--- src/rtl/riscv_pkg.sv ---
// ----------------------------------------------------------------------------
// riscv_pkg
//   Shared definitions for the RV32I pipeline front end.
//   - RESET_PC_DEF / NOP_INST_DEF : default first fetch address and bubble word
//   - fetch_state_e               : instruction-fetch control states
//   - if_id_t                     : IF/ID pipeline bundle, also used by decode
//   - if_id_bubble()              : builds the canonical bubble bundle
// ----------------------------------------------------------------------------
package riscv_pkg;

    localparam logic [31:0] RESET_PC_DEF = 32'h0000_0004;
    localparam logic [31:0] NOP_INST_DEF = 32'h0000_0013;  // ADDI x0,x0,0

    typedef enum logic [1:0] {
        S_BOOT = 2'd0,
        S_RUN  = 2'd1,
        S_HALT = 2'd2
    } fetch_state_e;

    typedef struct packed {
        logic        valid;
        logic [31:0] pc;
        logic [31:0] pc4;
        logic [31:0] inst;
    } if_id_t;

    function automatic if_id_t if_id_bubble(input logic [31:0] nop_inst);
        if_id_t b;
        b.valid = 1'b0;
        b.pc    = 32'h0;
        b.pc4   = 32'h0;
        b.inst  = nop_inst;
        return b;
    endfunction

endpackage

--- src/rtl/if_id_reg.sv ---
// ----------------------------------------------------------------------------
// if_id_reg
//   IF/ID pipeline register with bubble, load and hold controls.
//   Ports:
//     clk, rst_n  : clock, asynchronous active-low reset (resets to bubble)
//     bubble_i    : load the bubble bundle (highest priority)
//     load_i      : load d_i
//     d_i         : incoming fetch bundle
//     q_o         : registered IF/ID bundle
//   With neither control asserted the register holds.
// ----------------------------------------------------------------------------
module if_id_reg
    import riscv_pkg::*;
#(
    parameter logic [31:0] NOP_INST = NOP_INST_DEF
) (
    input  logic   clk,
    input  logic   rst_n,
    input  logic   bubble_i,
    input  logic   load_i,
    input  if_id_t d_i,
    output if_id_t q_o
);

    if_id_t q_q;

    // NOTE: sequential state is written with non-blocking assignments so every
    // flop samples pre-edge values regardless of process evaluation order.
    always_ff @(posedge clk or negedge rst_n) begin
        if (!rst_n) begin
            q_q <= if_id_bubble(NOP_INST);
        end else if (bubble_i) begin
            q_q <= if_id_bubble(NOP_INST);
        end else if (load_i) begin
            q_q <= d_i;
        end
    end

    assign q_o = q_q;

endmodule

--- src/rtl/if_fetch_unit.sv ---
// ----------------------------------------------------------------------------
// if_fetch_unit
//   Instruction-fetch stage of the 5-stage RV32I pipeline. Owns the PC, drives
//   the combinational instruction-memory address and fills IF/ID.
//   Ports:
//     clk, rst_n          : clock, asynchronous active-low reset
//     stall               : hazard unit hold of PC and IF/ID
//     redirect_valid/_pc  : EX-stage taken control transfer and its target
//     imem_addr/imem_inst : instruction memory address (= PC) / returned word
//     if_id_*             : IF/ID register contents
//     fetch_err/_pc       : sticky misaligned-redirect trap and its target
//     fetch_cnt           : instructions loaded valid into IF/ID (wraps)
// ----------------------------------------------------------------------------
module if_fetch_unit
    import riscv_pkg::*;
#(
    parameter logic [31:0] RESET_PC = RESET_PC_DEF,
    parameter logic [31:0] NOP_INST = NOP_INST_DEF,
    parameter int unsigned CNT_W    = 32
) (
    input  logic             clk,
    input  logic             rst_n,
    input  logic             stall,
    input  logic             redirect_valid,
    input  logic [31:0]      redirect_pc,
    output logic [31:0]      imem_addr,
    input  logic [31:0]      imem_inst,
    output logic             if_id_valid,
    output logic [31:0]      if_id_pc,
    output logic [31:0]      if_id_pc4,
    output logic [31:0]      if_id_inst,
    output logic             fetch_err,
    output logic [31:0]      fetch_err_pc,
    output logic [CNT_W-1:0] fetch_cnt
);

    fetch_state_e     state_q, state_d;
    logic [31:0]      pc_q, pc_d;
    logic             err_q;
    logic [31:0]      err_pc_q;
    logic [CNT_W-1:0] cnt_q;

    logic             redir_bad;
    logic             load, bubble, err_set, cnt_inc;
    logic [31:0]      pc_plus4;
    if_id_t           if_id_d, if_id_q;

    // Only aligned targets are ever loaded, so pc stays word aligned.
    assign redir_bad = redirect_valid && (redirect_pc[1:0] != 2'b00);
    assign pc_plus4  = pc_q + 32'd4;  // modulo 2^32

    // State register
    always_ff @(posedge clk or negedge rst_n) begin
        if (!rst_n) state_q <= S_BOOT;
        else        state_q <= state_d;
    end

    // Next-state logic
    // NOTE: every combinational output gets a default first, so no path
    // through the case leaves it unassigned and infers a latch.
    always_comb begin
        state_d = state_q;
        case (state_q)
            S_BOOT:  state_d = S_RUN;
            S_RUN:   if (redir_bad) state_d = S_HALT;
            S_HALT:  state_d = S_HALT;
            default: state_d = S_HALT;
        endcase
    end

    // Output / datapath control
    always_comb begin
        load    = 1'b0;
        bubble  = 1'b0;
        err_set = 1'b0;
        cnt_inc = 1'b0;
        pc_d    = pc_q;
        case (state_q)
            S_RUN: begin
                if (redir_bad) begin
                    err_set = 1'b1;
                    bubble  = 1'b1;
                end else if (redirect_valid) begin
                    // Redirect flushes the wrong-path fetch and beats stall.
                    pc_d   = redirect_pc;
                    bubble = 1'b1;
                end else if (!stall) begin
                    load    = 1'b1;
                    cnt_inc = 1'b1;
                    pc_d    = pc_plus4;
                end
            end
            default: bubble = 1'b1;  // S_BOOT, S_HALT
        endcase
    end

    always_ff @(posedge clk or negedge rst_n) begin
        if (!rst_n) begin
            pc_q     <= RESET_PC;
            err_q    <= 1'b0;
            err_pc_q <= 32'h0;
            cnt_q    <= '0;
        end else begin
            pc_q <= pc_d;
            if (err_set) begin
                err_q    <= 1'b1;
                err_pc_q <= redirect_pc;
            end
            if (cnt_inc) cnt_q <= cnt_q + 1'b1;
        end
    end

    always_comb begin
        if_id_d.valid = 1'b1;
        if_id_d.pc    = pc_q;
        if_id_d.pc4   = pc_plus4;
        if_id_d.inst  = imem_inst;
    end

    if_id_reg #(.NOP_INST(NOP_INST)) u_if_id_reg (
        .clk      (clk),
        .rst_n    (rst_n),
        .bubble_i (bubble),
        .load_i   (load),
        .d_i      (if_id_d),
        .q_o      (if_id_q)
    );

    assign imem_addr    = pc_q;
    assign if_id_valid  = if_id_q.valid;
    assign if_id_pc     = if_id_q.pc;
    assign if_id_pc4    = if_id_q.pc4;
    assign if_id_inst   = if_id_q.inst;
    assign fetch_err    = err_q;
    assign fetch_err_pc = err_pc_q;
    assign fetch_cnt    = cnt_q;

endmodule

--- config.mk ---
export PLATFORM = asap7
export DESIGN_NAME = if_fetch_unit
export DESIGN_NICKNAME = d
export VERILOG_FILES = /design/src/rtl/riscv_pkg.sv /design/src/rtl/if_id_reg.sv /design/src/rtl/if_fetch_unit.sv
export SDC_FILE = /design/constraint.sdc
export NUM_CORES = 1
export LEC_CHECK = 0
export BUFFER_PORTS_ARGS = -buffer_cell BUFx2_ASAP7_75t_R
export CAP_MARGIN = 20
export CORE_UTILIZATION = 30
export CORNER = BC
export DETAILED_ROUTE_END_ITERATION = 8
export PLACE_DENSITY_LB_ADDON = 0.12
export SKIP_CTS_REPAIR_TIMING = 1
export SYNTH_ARGS = -nofsm -noshare
export SYNTH_HDL_FRONTEND = slang
export SYNTH_HIERARCHICAL = 1
export SYNTH_MINIMUM_KEEP_SIZE = 0
export SYNTH_SLANG_ARGS = --single-unit
--- constraint.sdc ---
# times in ps, capacitances in fF
create_clock -name clk -period 710 [get_ports clk]
set_input_delay 71 -clock clk [delete_from_list [all_inputs] [get_ports clk]]
set_output_delay 71 -clock clk [all_outputs]
set_load 3 [all_outputs]
==> results.md <==
- Outcome: completed
- Gr busiest metal: M2
- Worst-path fanout max: 50
- Gate count of the mapped netlist: about 1100
- I/O pin cnt: approximately 260
- Routed Antenna Nets: 0
- Clk pin slew, worst setup/hold paths: about 11 ps
- Layout Skew: ~6.3 ps
- Starting density of the core: between 30% and 40%
- Rows: between 80 and 90
- M4 Resource Use GR: approximately 3.5%
- Die Wd: ~25 microns
- Endpoints failing hold: 0
- Yosys cell types: 37
- Most common cell in the netlist: INVx1
- Via count: between 10000 and 15000
- IO Port Bufs: ~260
- CTS tree: built
- Launching element type of the critical path: primary input
- Number of max-cap violations: 0
- FF-to-FF Start: state_q[1]
- Period minus WS final: between 300 and 400 ps
- Diode count: 0
- Sequential-to-total area share from yosys stat: roughly 48%
- Skew-Pair Late Insertion Delay: 63 ps
- Synth Flop Type: DFFASRHQNx1
- Crit. End Element: flop
- FFs w/ async S/R, synth: between 90% and 100%
- Vias in the first global route: a little over 10000
- Fraction of layout cells with a size suffix above 1: between 30 and 40%
- Core Box Area: slightly above 500 sq um
- Ys Warns: 33
- Final worst-path cycle share: approximately 47%
- Leading cell types by count after synthesis: 206 x INVx1, 196 x DFFASRHQNx1, 114 x OR2x2
- Post-synth top area cell: DFFASRHQNx1
- HPWL after DPL: just under 3000 microns
- Drt wl/cell: between 2 and 2.5 microns
- CTS Root Cell: BUFx8
- Starting DRT DRC Count: 180
- CP Launch Point: redirect_valid
- GR Util M3: between 10% and 20%
- Final Net Count: 1598
- Maximum buffer depth of the clock tree: 2
- Chip height: 24.8 microns
- First drt pass iteration count: 3
- Worst relative slew slack: about a quarter
- Setup_tns: 0 ps
- RD Place Congestion: 0.555
- Grt M2 use: about a fifth
- First-pass GRT wire length: ~6100 microns
- Synth area leaders: DFFASRHQNx1 48%, AOI21x1 7.8%, OR2x2 6.4%
- WS Path Type: in -> reg
- Worst hold start: redirect_pc[4]
- CTS Buf Count: 17
- RSZ-0062 raised after global routing: no
- Critical path required time: 752 ps
- Grt ovf: 0
- Synthesized area: 155 sq um
- Power Density: 4110 nW/um^2
- Power Total: ~0.0008 W
- Htree depth: 4
- Total global-route track usage: ~8%
- Flops & latches, synth: 196
- Setup-failing EPs final: 0
- Peak VDD IR: 1.77 mV
- Leak Pwr: 104 nW
- Die area: between 600 and 700 sq um
- Sink Count: approximately 200
- Detailed Route WL: 4030 microns
- Max-slew violation count: 0
- Filler instances: around 2700
- Fmax achieved: about 3000 MHz
- Min-Delay Path Class: in -> reg
- Area delta synth->final: 22.1%
- Yosys top cell area share: a little under half
- Routed vias/inst: between 6 and 7
- Largest net degree at the start of global routing: 100
- CP arrival: 377 ps
- Detailed-route DRC error count: 0
- Worst-margin pin slew: 240 ps
- Avg Cell Area, Syn: 0.140 sq um
## layer usage
metal / routed length [microns] / vias to the layer above
M1: - / 4125
M2: 1800 / 6284
M3: 1760 / 543
M4: 347 / 139
M5: 115 / 0
M6: 0 / 0
M7: 0 / -
## where the power goes
part / total (W) / switching [W] / internal [W]
clock: 0.000450 / 0.000175 / 0.000275
combinational: 0.0000543 / 0.0000366 / 0.0000176
sequential: 0.000275 / 0.00000425 / 0.000271
total: 0.000780 / 0.000216 / 0.000563
## cells by family after synthesis
group	after synthesis	share of synthesized area [%]
flip-flops	196	47.8
XOR/XNOR	39	4.03
other	2	0.0563
AO/OA/AOI/OAI	211	15.1
buffers and inverters	267	9.88
AND/OR/NAND/NOR	394	23.1
## sequential cells by signal (all words and copies together) (netlist names)
name / flops
fetch_cnt: 32
fetch_err: 1
fetch_err_pc: 32
imem_addr: 32
state_q: 2
u_if_id_reg/q_o: 97
## cells in the final DEF, fill, tap and decap left out, types with 9 or more instances in the layout
cell         instances
AOI21x1            104
OR4x1               24
TIEHIx1            197
OR3x1               38
OAI21x1             12
OR5x1               10
XNOR2x2             38
DFFASRHQNx1        196
INVx1              205
BUFx16f             17
AND3x1              13
BUFx2              263
AO21x1              57
AND2x2              22
OR2x2              114
AND4x1               9
NOR2x1              50
NAND2x1             98
OA21x2              12
OA211x2             10
## worst paths after layout
| kind | to | slack, ps | cells past startpoint |
|---|---|---|---|
| setup / recovery | u_if_id_reg/q_o[69] | 374 | 8 |
| hold / removal | fetch_err_pc[4] | 22 | 2 |
| setup reg to reg | u_if_id_reg/q_o[69] | 414 | 7 |
| hold reg to reg | imem_addr[1] | 41 | 1 |
| max in group asynchronous | u_if_id_reg/q_o[85] | 529 | 2 |
| min in group asynchronous | fetch_cnt[24] | 30 | 1 |
## final cells by class
class                      instances  area, sq um  area share (%)
tie                              197         8.62            4.54
clock buffer                      26         6.81            3.59
clock inverter                     6        0.452           0.238
multi-input combinational        644         65.6            34.6
sequential                       196         74.3            39.2
inverter                         206         9.04            4.77
timing repair buffer             268         20.0            10.6
tap                              166         4.84            2.55
## through the flow
stage	instance area (sq um)	std cells	util [%]	worst slack (ps)	hold WS [ps]
floorplan	164	1304	-	453	38.8
global placement	182	1676	35.8	309	40.6
detailed placement	182	1677	35.9	316	40.8
CTS	190	1709	37.3	379	18.5
global route	190	1709	37.3	361	17.6
finish	190	1709	37.3	374	22.1
## worst max-delay path, stage by stage
cell and delay [ps]:
BUFx2 50, OR2x2 34, OR3x1 32, INVx3 52, BUFx16f 35, BUFx3 42, OR2x2 28, AOI21x1 9
No activity file was read; power rests on OpenSTA's default activity.
